$ cat src/rtl/pa_ahbl_mif_mch.sv
`default_nettype none
// ============================================================================
// Module      : pa_ahbl_mif_mch
// Description : Multi-channel AHB-Lite master interface. Arbitrates NCH
//               requester channels onto one AHB-Lite master port, keeps one
//               registered address phase and one outstanding data phase, and
//               runs a two-cycle ERROR sequence with address-phase retry.
// Revision    : 1.0 - initial release
// ============================================================================
module pa_ahbl_mif_mch #(
  parameter int NCH    = 2,
  parameter int AW     = 32,
  parameter int DW     = 32,
  parameter int ARB_RR = 0
) (
  input  logic            forever_cpuclk,
  input  logic            cpurst,
  input  logic [NCH-1:0]    ch_req,
  input  logic [NCH*AW-1:0] ch_addr,
  input  logic [NCH-1:0]    ch_write,
  input  logic [NCH*3-1:0]  ch_size,
  input  logic [NCH*4-1:0]  ch_prot,
  input  logic [NCH*DW-1:0] ch_wdata,
  output logic [NCH-1:0]    ch_grnt,
  output logic [NCH-1:0]    ch_cmplt,
  output logic [NCH-1:0]    ch_err,
  output logic [DW-1:0]     ch_rdata,
  input  logic            halt_req,
  output logic            mif_idle,
  output logic [AW-1:0]   pad_haddr,
  output logic            pad_hwrite,
  output logic [2:0]      pad_hsize,
  output logic [3:0]      pad_hprot,
  output logic [1:0]      pad_htrans,
  output logic [2:0]      pad_hburst,
  output logic [DW-1:0]   pad_hwdata,
  input  logic [DW-1:0]   pad_hrdata,
  input  logic            pad_hready,
  input  logic            pad_hresp,
  output logic [7:0]      mif_dbginfo
);

  localparam int CHW = (NCH > 1) ? $clog2(NCH) : 1;

  localparam logic [1:0] c_htrans_idle   = 2'b00;
  localparam logic [1:0] c_htrans_nonseq = 2'b10;

  localparam logic [1:0] c_st_norm = 2'd0;
  localparam logic [1:0] c_st_err1 = 2'd1;
  localparam logic [1:0] c_st_err2 = 2'd2;

  logic [1:0]     r_err_st;
  logic [1:0]     w_err_nxt;
  logic           w_norm;
  logic           w_in_err1;

  logic           r_aph_vld;
  logic [CHW-1:0] r_aph_ch;
  logic           r_dph_vld;
  logic [CHW-1:0] r_dph_ch;

  logic [CHW-1:0] w_win;
  logic [CHW-1:0] w_win_lo;
  logic           w_advance;
  logic           w_slot_free;
  logic           w_grant;
  logic           w_cmplt;

  logic [AW-1:0]  w_sel_addr;
  logic           w_sel_write;
  logic [2:0]     w_sel_size;
  logic [3:0]     w_sel_prot;
  logic [DW-1:0]  w_aph_wdata;

  // Error-sequence state register
  always_ff @(posedge forever_cpuclk or posedge cpurst) begin
    if (cpurst) r_err_st <= c_st_norm;
    else        r_err_st <= w_err_nxt;
  end

  // Error-sequence next state: first ERROR cycle has hready low
  always_comb begin
    w_err_nxt = r_err_st;
    case (r_err_st)
      c_st_norm: if (r_dph_vld && pad_hresp && !pad_hready) w_err_nxt = c_st_err1;
      c_st_err1: if (pad_hready) w_err_nxt = c_st_err2;
      c_st_err2: w_err_nxt = c_st_norm;
      default:   w_err_nxt = c_st_norm;
    endcase
  end

  // Error-sequence outputs: ERR1 cancels the pending address phase on the bus
  always_comb begin
    w_norm     = (r_err_st == c_st_norm);
    w_in_err1  = (r_err_st == c_st_err1);
    pad_htrans = (r_aph_vld && !w_in_err1) ? c_htrans_nonseq : c_htrans_idle;
  end

  assign w_advance   = r_aph_vld && pad_hready && w_norm;
  assign w_slot_free = !r_aph_vld || w_advance;
  assign w_grant     = w_slot_free && !halt_req && w_norm && (|ch_req) && !cpurst;
  assign w_cmplt     = r_dph_vld && pad_hready;

  // Lowest-index requester (fixed priority, and round-robin wrap fallback)
  always_comb begin
    w_win_lo = '0;
    for (int i = NCH - 1; i >= 0; i--) begin
      if (ch_req[i]) w_win_lo = CHW'(i);
    end
  end

  generate
    if (ARB_RR != 0) begin : g_rr
      localparam logic [CHW-1:0] c_last_ch = CHW'(NCH - 1);
      logic [CHW-1:0] r_rr_ptr;
      logic [CHW-1:0] w_win_hi;
      logic           w_hi_any;

      // First requester at or after the round-robin pointer
      always_comb begin
        w_win_hi = '0;
        w_hi_any = 1'b0;
        for (int i = NCH - 1; i >= 0; i--) begin
          if (ch_req[i] && (CHW'(i) >= r_rr_ptr)) begin
            w_win_hi = CHW'(i);
            w_hi_any = 1'b1;
          end
        end
      end

      assign w_win = w_hi_any ? w_win_hi : w_win_lo;

      // Pointer moves just past the channel that was granted
      always_ff @(posedge forever_cpuclk or posedge cpurst) begin
        if (cpurst)       r_rr_ptr <= '0;
        else if (w_grant) r_rr_ptr <= (w_win == c_last_ch) ? '0 : w_win + 1'b1;
      end
    end else begin : g_fp
      assign w_win = w_win_lo;
    end
  endgenerate

  // Channel muxes for the winner's controls and the address-phase owner's data
  always_comb begin
    w_sel_addr  = '0;
    w_sel_write = 1'b0;
    w_sel_size  = '0;
    w_sel_prot  = '0;
    w_aph_wdata = '0;
    for (int i = 0; i < NCH; i++) begin
      if (w_win == CHW'(i)) begin
        w_sel_addr  = ch_addr[i*AW +: AW];
        w_sel_write = ch_write[i];
        w_sel_size  = ch_size[i*3 +: 3];
        w_sel_prot  = ch_prot[i*4 +: 4];
      end
      if (r_aph_ch == CHW'(i)) w_aph_wdata = ch_wdata[i*DW +: DW];
    end
  end

  // Address phase: capture on grant, retire on advance; retained across ERROR
  always_ff @(posedge forever_cpuclk or posedge cpurst) begin
    if (cpurst) begin
      r_aph_vld  <= 1'b0;
      r_aph_ch   <= '0;
      pad_haddr  <= '0;
      pad_hwrite <= 1'b0;
      pad_hsize  <= '0;
      pad_hprot  <= '0;
    end else if (w_grant) begin
      r_aph_vld  <= 1'b1;
      r_aph_ch   <= w_win;
      pad_haddr  <= w_sel_addr;
      pad_hwrite <= w_sel_write;
      pad_hsize  <= w_sel_size;
      pad_hprot  <= w_sel_prot;
    end else if (w_advance) begin
      r_aph_vld  <= 1'b0;
    end
  end

  // Data phase: loaded from the address phase, released on completion
  always_ff @(posedge forever_cpuclk or posedge cpurst) begin
    if (cpurst) begin
      r_dph_vld   <= 1'b0;
      r_dph_ch    <= '0;
      pad_hwdata  <= '0;
    end else if (w_advance) begin
      r_dph_vld   <= 1'b1;
      r_dph_ch    <= r_aph_ch;
      pad_hwdata  <= w_aph_wdata;
    end else if (w_cmplt) begin
      r_dph_vld   <= 1'b0;
    end
  end

  // Per-channel one-hot strobes
  always_comb begin
    ch_grnt  = '0;
    ch_cmplt = '0;
    ch_err   = '0;
    for (int i = 0; i < NCH; i++) begin
      ch_grnt[i]  = w_grant && (w_win == CHW'(i));
      ch_cmplt[i] = w_cmplt && (r_dph_ch == CHW'(i));
      ch_err[i]   = w_cmplt && (r_dph_ch == CHW'(i)) && (pad_hresp || w_in_err1);
    end
  end

  assign ch_rdata    = pad_hrdata;
  assign pad_hburst  = 3'b000;
  assign mif_idle    = !r_aph_vld && !r_dph_vld && w_norm;
  assign mif_dbginfo = {r_aph_vld, r_dph_vld, r_err_st, 4'(r_dph_ch)};

endmodule
`default_nettype wire

$ cat config.mk
export PLATFORM = asap7
export DESIGN_NAME = pa_ahbl_mif_mch
export DESIGN_NICKNAME = d
export VERILOG_FILES = /design/src/rtl/pa_ahbl_mif_mch.sv
export SDC_FILE = /design/constraint.sdc
export NUM_CORES = 1
export LEC_CHECK = 0
export ABC_AREA = 1
export BUFFER_PORTS_ARGS = -buffer_cell BUFx3_ASAP7_75t_R
export CAP_MARGIN = 20
export CORE_MARGIN = 2
export CORE_UTILIZATION = 54
export CORNER = BC
export CTS_BUF_LIST = BUFx8_ASAP7_75t_R
export DETAILED_ROUTE_END_ITERATION = 10
export HOLD_SLACK_MARGIN = 2.0
export MAX_ROUTING_LAYER = M5
export PLACE_DENSITY = 0.89
export SETUP_SLACK_MARGIN = 15.0
export SLEW_MARGIN = 20
export SYNTH_ARGS = -nofsm -noshare
export SYNTH_HDL_FRONTEND = slang
export SYNTH_SLANG_ARGS = --single-unit
export TNS_END_PERCENT = 1
$ cat constraint.sdc
# times in ps, capacitances in fF
create_clock -name forever_cpuclk -period 530 [get_ports forever_cpuclk]
set_input_delay 53 -clock forever_cpuclk [delete_from_list [all_inputs] [get_ports forever_cpuclk]]
set_output_delay 53 -clock forever_cpuclk [all_outputs]
set_load 5 [all_outputs]
==> metrics.csv, run 1 <==
metric,value,unit
status,"complete, no violations",
Hold Buf Count CTS,0,
TNS Setup,0,ps
number of iterations in the first detailed-routing pass,4,
maximum vdd drop,3.10,mV
placed inst area,107,um^2
global-route wire length before repair,3260,um
CTS root buf,BUFx8,
clk sinks,78,
Hold Crit Class,primary input to flop,
final instance area,109,um^2
count of state elements after synthesis,78,
startpoint types,primary input,
largest net degree at the start of global routing,79,
most common cell in the netlist,OAI21x1,
Worst R2R Path Depth,3,
hold slack,25.8,ps
crit path cell chain,"BUFx3, NOR2x2, NOR2x1, NAND2x2, NOR3x1, BUFx3",
Initial Util,55.5,%
synthesized area per cell,0.133,um^2
final wirelength,2170,um
leakage,58.6,nW
Remaining DRCs,0,
slowest CP cell,NAND2x2,
"Seq/Total Area, Yosys",34.1,%
Netlist cell types,25,
Resized cells post-CTS,0,
Max-Cap Viols,0,
CP most frequent cell,BUFx3,
Crit path max-delay family,simple AND/OR/NAND/NOR gates,
fmax,2.70,GHz
max-slew violations,0,
DR iter-0 viols,122,
Area growth syn-to-layout,25.8,%
remaining global-route overflow,0,
Synth Flop Type,DFFASRHQNx1,
RSZ-0062 raised after global routing,false,
die area,278,um^2
"top cells by area, synth","DFFASRHQNx1 (34%), NAND3x1 (15%), OAI21x1 (11%)",
GPL Wtd Cong,0.603,
Worst R2R Start,r_aph_ch,
DIE HEIGHT,16.7,um
fin crit share,69.8,%
CTS tree,built,
# rows,46,
"Power, Total",1.25,mW
Max transition margin,24.6,%
"Clk pin slew, worst setup/hold paths",13,ps
crit path kind,primary input to output port,
chip width,16.7,um
Synth top area share,34.1,%
Setup Buffers After CTS,0,
R2R Setup Slk,235,ps
Worst Tran Pin Value,241,ps
vias,6404,
reg2reg end,pad_hwdata[21],
diodes inserted,0,
Netlist Area Pre-Place,86.7,um^2
Critical Path Start,ch_req[0],
share of layout cells above drive strength 1,38.1,%
dpl hpwl,1670,um
endpoints failing hold,0,
pwr/cell area,11500,mW/mm^2
Max clock buf depth,2,
# H-tree levels,3,
Synth async-reset ratio,100,%
CORE AREA,156,um^2
worst endpoint required time,477,ps
Ys Warns,1,
final setup vio count,0,
crit-path max cell delay,73,ps
CP Buf/Inv Count,2,
Tmin final,370,ps
Final #Nets,1078,
Setup Skew,2.71,ps
WP data arrival,317,ps
Post-DRT Antenna Nets,0,
cell accounting for the most synthesized area,DFFASRHQNx1,
Inserted Clock Buffers,9,
CP Max Fanout,43,
Vias/cell,6.46,
cells after synthesis,651,
per-cell routed wire length,2.18,um
Critical Path End Type,output port,
Overall Global Routing Usage,12.0,%
I/O pin count,307,
crit path to,ch_grnt[0],
clock insertion delay at the later pin of the skew report,41,ps
number of global-route vias before repair,5923,
I/O Buffers,235,
Synth top cells by count,"OAI21x1 (81), INVx1 (80), NAND3x1 (80), DFFASRHQNx1 (78), AO21x1 (67)",
WP depth,6,
==> area by class of cell <==
type	instances	area, um^2
Tie cell	85	3.72
Fill cell	832	47.2
Timing Repair Buffer	240	21.1
Clock buffer	12	2.10
Inverter	85	3.83
Clock inverter	4	0.350
Multi-Input combinational cell	396	45.8
Tap cell	92	2.68
Sequential cell	78	29.6
==> worst min path at each step <==
stage / slack, ps / to / cells after the start / from
finish: 26 / r_err_st[1] / 2 / pad_hready
global route: 25 / r_err_st[1] / 2 / pad_hready
CTS: 25 / r_err_st[1] / 2 / pad_hready
detailed placement: 46 / pad_haddr[30] / 3 / pad_haddr[30]
global placement: 46 / pad_haddr[30] / 3 / pad_haddr[30]
floorplan: 51 / pad_hwdata[18] / 2 / pad_hwdata[18]
==> state kept, by name (all words and copies together) (netlist names) <==
register and flops:
pad_haddr 32, pad_hprot 4, pad_hsize 3, pad_hwdata 32
pad_hwrite 1, r_aph_ch 1, r_aph_vld 1, r_dph_ch 1
r_dph_vld 1, r_err_st 2
==> cell usage in the layout, fill, tap and decap left out, drive strengths merged, types with 35 or more instances in the layout <==
| cell | Yosys | routed |
|---|---|---|
| BUF | 90 | 252 |
| INV | 85 | 89 |
| AO21 | 67 | 67 |
| OAI21 | 81 | 81 |
| AND2 | 35 | 35 |
| NAND3 | 80 | 80 |
| NAND2 | 85 | 85 |
| NOR2 | 38 | 38 |
| TIEHI | 1 | 78 |
| DFFASRHQN | 78 | 78 |
==> cell families (layout without fill, tap and decap cells) <==
kind of cell           Yosys count  count (layout)  share of synthesized area, %
flip-flops                      78              78                          34.1
AO/OA/AOI/OAI                  151             151                          18.0
buffers and inverters          175             341                          13.1
other                            2              85                         0.101
AND/OR/NAND/NOR                245             245                          34.7
==> stage by stage <==
step	utilization, %	setup WS (ps)	cells
4_1_cts	69.8	173	992
5_1_grt	69.8	146	992
3_5_place_dp	68.2	174	976
3_3_place_gp	68.2	175	976
6_report	69.8	160	992
2_1_floorplan	-	222	734
==> report_power, final <==
group | internal [mW] | total, mW | switching [mW]
clock network | 0.107 | 0.192 | 0.0857
registers | 0.319 | 0.373 | 0.0541
logic | 0.294 | 0.689 | 0.396
==> routing by layer <==
layer / up-vias / global-route usage, % / wire [um]
M3: 476 / 15.9 / 880
M4: 198 / 5.70 / 348
M6: 0 / - / 0
M5: 0 / 4.82 / 188
M7: - / - / 0
M2: 3309 / 19.3 / 748
M1: 2421 / - / -
Power figures use the tool's default switching activity.
==> run 2: changes to the inputs <==
- CORE_UTILIZATION: 54 -> 46
- PLACE_DENSITY: 0.89 -> 0.81
- clock period: 530 -> 330 ps (I/O delays scaled with it)
==> metrics.csv, run 2 (synthesized netlist as in run 1, its figures left out) <==
metric,value,unit
status,"complete, no violations",
Setup Buffers After CTS,0,
endpoints failing hold,0,
Fillers,1015,
number of global-route vias before repair,5917,
clock insertion delay at the later pin of the skew report,41,ps
DR iter-0 viols,153,
Setup Skew,2.41,ps
Max transition margin,52.5,%
CP Max Fanout,43,
Internal,1.13,mW
Worst R2R Path Depth,5,
WP data arrival,270,ps
Vias/cell,6.33,
"most common cell after layout, fill and taps aside",BUFx3,
"Clk pin slew, worst setup/hold paths",13,ps
I/O Buffers,235,
DIE HEIGHT,17.7,um
pwr/cell area,18100,mW/mm^2
Regs by FF count,"pad_haddr (32), pad_hwdata (32), pad_hprot (4)",
GR Layer Usage M3,13.7,%
GPL Wtd Cong,0.588,
clock power share,14.0,%
# rows,50,
dpl hpwl,1740,um
slowest CP cell,BUFx4,
Final #Nets,1087,
sw power,859,uW
Resized cells post-CTS,0,
Comb pwr share,56.4,%
crit path kind,flop to output port,
vias,6385,
crit-path max cell delay,59,ps
global-route wire length before repair,3320,um
"Power, Total",1.98,mW
Inserted Clock Buffers,9,
max-slew violations,0,
fmax,3.31,GHz
Hold Buf Count CTS,0,
leakage,59.1,nW
final wirelength,2160,um
"Core Util, Final",59.6,%
dpl cells,993,
Max clock buf depth,2,
Area growth syn-to-layout,26.6,%
Worst Tran Pin Value,152,ps
final setup vio count,0,
Most Crowded Layer GR,M2,
crit path cell chain,"NAND2x2, OAI21x1, BUFx4, AND3x1, BUFx3",
CTS root buf,BUFx8,
Hold Crit Class,primary input to asynchronous set/reset pin,
CORE AREA,184,um^2
register share of total power,29.6,%
startpoint types,flop,
hold slack,6.17,ps
fin cells,1009,
clk sinks,78,
Overall Global Routing Usage,10.7,%
Post-DRT Antenna Nets,0,
RSZ-0062 raised after global routing,false,
chip width,17.7,um
share of layout cells above drive strength 1,38.6,%
# H-tree levels,3,
maximum vdd drop,3.92,mV
Tmin final,303,ps
Worst R2R Start,r_err_st[1],
number of iterations in the first detailed-routing pass,4,
I/O pin count,307,
worst endpoint required time,297,ps
Max-Cap Viols,0,
Initial Util,47.0,%
most frequent cells in the layout,"BUFx3 (247), INVx1 (81), OAI21x1 (81), NAND3x1 (80)",
Critical Path Start,r_err_st[1],
switching share of power,43.3,%
remaining global-route overflow,0,
CTS tree,built,
per-cell routed wire length,2.14,um
TNS Setup,0,ps
Critical Path End Type,output port,
fin crit share,91.7,%
largest net degree at the start of global routing,56,
diodes inserted,0,
Remaining DRCs,0,
M4 Track Usage GR,5.01,%
grt M2 use,18.5,%
die area,314,um^2
[run 2: changes by cell type in the layout (fill, tap and decap cells not counted), sizes merged]
cell / before / now
BUF: 252 / 259
INV: 89 / 91
[run 2: metrics by stage]
| step | worst slack (ps) | cell area, um^2 |
|---|---|---|
| 4_1_cts | 30.1 | 110 |
| 3_5_place_dp | 76.7 | 108 |
| 3_3_place_gp | 77.0 | 108 |
| 5_1_grt | 18.4 | 110 |
| 6_report | 27.4 | 110 |
| 2_1_floorplan | 61.6 | 90.4 |
[run 2: per-layer routing]
metal  vias to the layer above  wire length, um
M1                        2439                -
M2                        3358              837
M3                         420              861
M4                         168              317
M5                           0              138
M6                           0                0
M7                           -                0
[run 2: path summary, 6_finish.rpt]
kind                            slack, ps             to
worst max-delay path                   27     ch_grnt[1]
worst max register to register         94     pad_hwrite
max in group asynchronous             224   pad_haddr[4]
min in group forever_cpuclk             8    r_err_st[1]
worst min-delay path                    6  pad_haddr[29]
worst min register to register         46  pad_haddr[30]
[run 2: power groups by stage]
stage               Sequential, mW  Clock (mW)  Combinational, mW
global placement             0.592           0               1.12
floorplan                    0.590           0              0.832
CTS                          0.588       0.284               1.13
finish                       0.587       0.279               1.12
global route                 0.594       0.295               1.17
detailed placement           0.595           0               1.13
[run 2: layout make-up]
cell class                      instances  area (um^2)  area share [%]
Clock buffer                           10         1.75            1.59
Clock inverter                          6        0.437           0.398
Inverter                               85         3.83            3.49
Multi-Input combinational cell        396         45.8            41.7
Sequential cell                        78         29.6            26.9
Tap cell                              100         2.92            2.65
Tie cell                               85         3.72            3.38
Timing Repair Buffer                  249         21.9            19.9
[run 2: worst max-delay path: cells and delay by family, from the launching register on]
kind	cells	cell delay, ps
buffers and inverters	2	77
flip-flops	1	57
AO/OA/AOI/OAI	1	21
AND/OR/NAND/NOR	2	48
==> run 3: changes to the inputs <==
- CORE_ASPECT_RATIO: default -> 0.75
==> metrics.csv, run 3 (synthesized netlist as in run 1, its figures left out) <==
metric,value,unit
status,"complete, no violations",
Post-DRT Antenna Nets,0,
Hold Crit Start,pad_hready,
WHS Path Cells,2,
hold slack,6.70,ps
# H-tree levels,3,
TNS Setup,0,ps
leakage,59.4,nW
max-slew violations,0,
Worst R2R Path Depth,5,
Resized cells post-CTS,0,
crit path cell chain,"NAND2x2, OAI21x1, BUFx6f, AND3x1, BUFx3",
endpoints failing hold,0,
final setup vio count,0,
global-route wire length before repair,3240,um
CORE AREA,183,um^2
Worst R2R Start,r_err_st[1],
worst endpoint required time,297,ps
Max-Cap Viols,0,
DIE HEIGHT,15.9,um
CTS tree,built,
Max transition margin,41.4,%
I/O Buffers,235,
reg2reg end,pad_haddr[23],
final instance area,110,um^2
share of layout cells above drive strength 1,38.7,%
number of global-route vias before repair,5991,
diodes inserted,0,
Hold Crit Class,primary input to flop,
CTS root buf,BUFx8,
CP Max Fanout,43,
"Clk pin slew, worst setup/hold paths",13,ps
Final #Nets,1086,
maximum vdd drop,11.5,mV
vias,6382,
remaining global-route overflow,0,
Fillers,1007,
Max clock buf depth,2,
Hold Buf Count CTS,0,
slowest CP cell,DFFASRHQNx1,
DR iter-0 viols,209,
Remaining DRCs,0,
crit path kind,flop to output port,
I/O pin count,307,
WP data arrival,267,ps
Setup Buffers After CTS,0,
fmax,3.33,GHz
startpoint types,flop,
Worst Tran Pin Value,187,ps
Area growth syn-to-layout,26.9,%
R2R Setup Slk,79,ps
"most common cell after layout, fill and taps aside",BUFx3,
pwr/cell area,18100,mW/mm^2
Setup Skew,2.09,ps
number of iterations in the first detailed-routing pass,3,
Regs by FF count,"pad_haddr (32), pad_hwdata (32), pad_hprot (4)",
most frequent cells in the layout,"BUFx3 (242), OAI21x1 (81), INVx1 (80), NAND3x1 (80)",
largest net degree at the start of global routing,79,
clk sinks,78,
"Core Util, Final",60.1,%
chip width,19.9,um
per-cell routed wire length,2.18,um
Min-Delay Endpoint,r_err_st[1],
Tmin final,300,ps
RSZ-0062 raised after global routing,false,
Critical Path End Type,output port,
Initial Util,47.4,%
final wirelength,2170,um
placed inst area,107,um^2
dpl hpwl,1720,um
# rows,43,
Vias/cell,6.42,
clock insertion delay at the later pin of the skew report,41,ps
fin crit share,91.0,%
Inserted Clock Buffers,9,
die area,316,um^2
crit-path max cell delay,57,ps
Overall Global Routing Usage,10.7,%
GPL Wtd Cong,0.582,
==> run 3: changes by cell type in the layout (fill, tap and decap cells not counted), sizes merged <==
cell     change
BUF          -2
CKINVDC      +2
INV          -1
==> run 3: worst max-delay path: cells and delay by family (launching register included) <==
family / cells / cell delay [ps]
compound gates: 1 / 19
flops: 1 / 57
buf+inv: 2 / 41
simple gates: 2 / 58
==> run 3: how the worst max path moves through the flow <==
stage | end | slack [ps] | startpoint | depth (start not counted)
after floorplan | ch_grnt[1] | 62 | cpurst | 5
after global placement | pad_haddr[9] | 105 | r_err_st[1] | 6
after detailed placement | pad_haddr[9] | 103 | r_err_st[1] | 6
after CTS | ch_grnt[0] | 58 | r_err_st[1] | 5
after global routing | ch_grnt[1] | 35 | r_err_st[1] | 5
final | ch_grnt[1] | 30 | r_err_st[1] | 5
==> run 3: final cells by class <==
| class | count | area (um^2) | area share, % |
|---|---|---|---|
| flip-flops and latches | 78 | 29.6 | 26.9 |
| clock inverters | 7 | 1.09 | 0.993 |
| multi-input cells | 396 | 45.8 | 41.6 |
| tie cells | 85 | 3.72 | 3.38 |
| well taps | 86 | 2.51 | 2.28 |
| repair buffers | 248 | 22.0 | 20.0 |
| inverters | 85 | 3.83 | 3.48 |
| clock buffers | 9 | 1.57 | 1.43 |
==> run 3: per-layer routing <==
layer	up-vias	track usage (%)	wire, um
M1	2437	-	-
M7	-	-	0
M2	3309	17.8	790
M5	0	4.69	226
M6	0	-	0
M3	412	13.9	866
M4	224	4.36	282
==> run 3: report_power, final <==
part	switching (mW)	total, mW	internal (mW)
clock network	0.151	0.290	0.139
logic	0.648	1.12	0.470
registers	0.0758	0.588	0.512
==> run 3: metrics by stage <==
step	setup WS, ps	std cells	power (mW)
6_report	29.8	994	2.00
5_1_grt	34.9	994	2.07
4_1_cts	58.0	994	2.01
3_5_place_dp	103	978	1.72
3_3_place_gp	105	978	1.72
2_1_floorplan	61.6	734	1.42
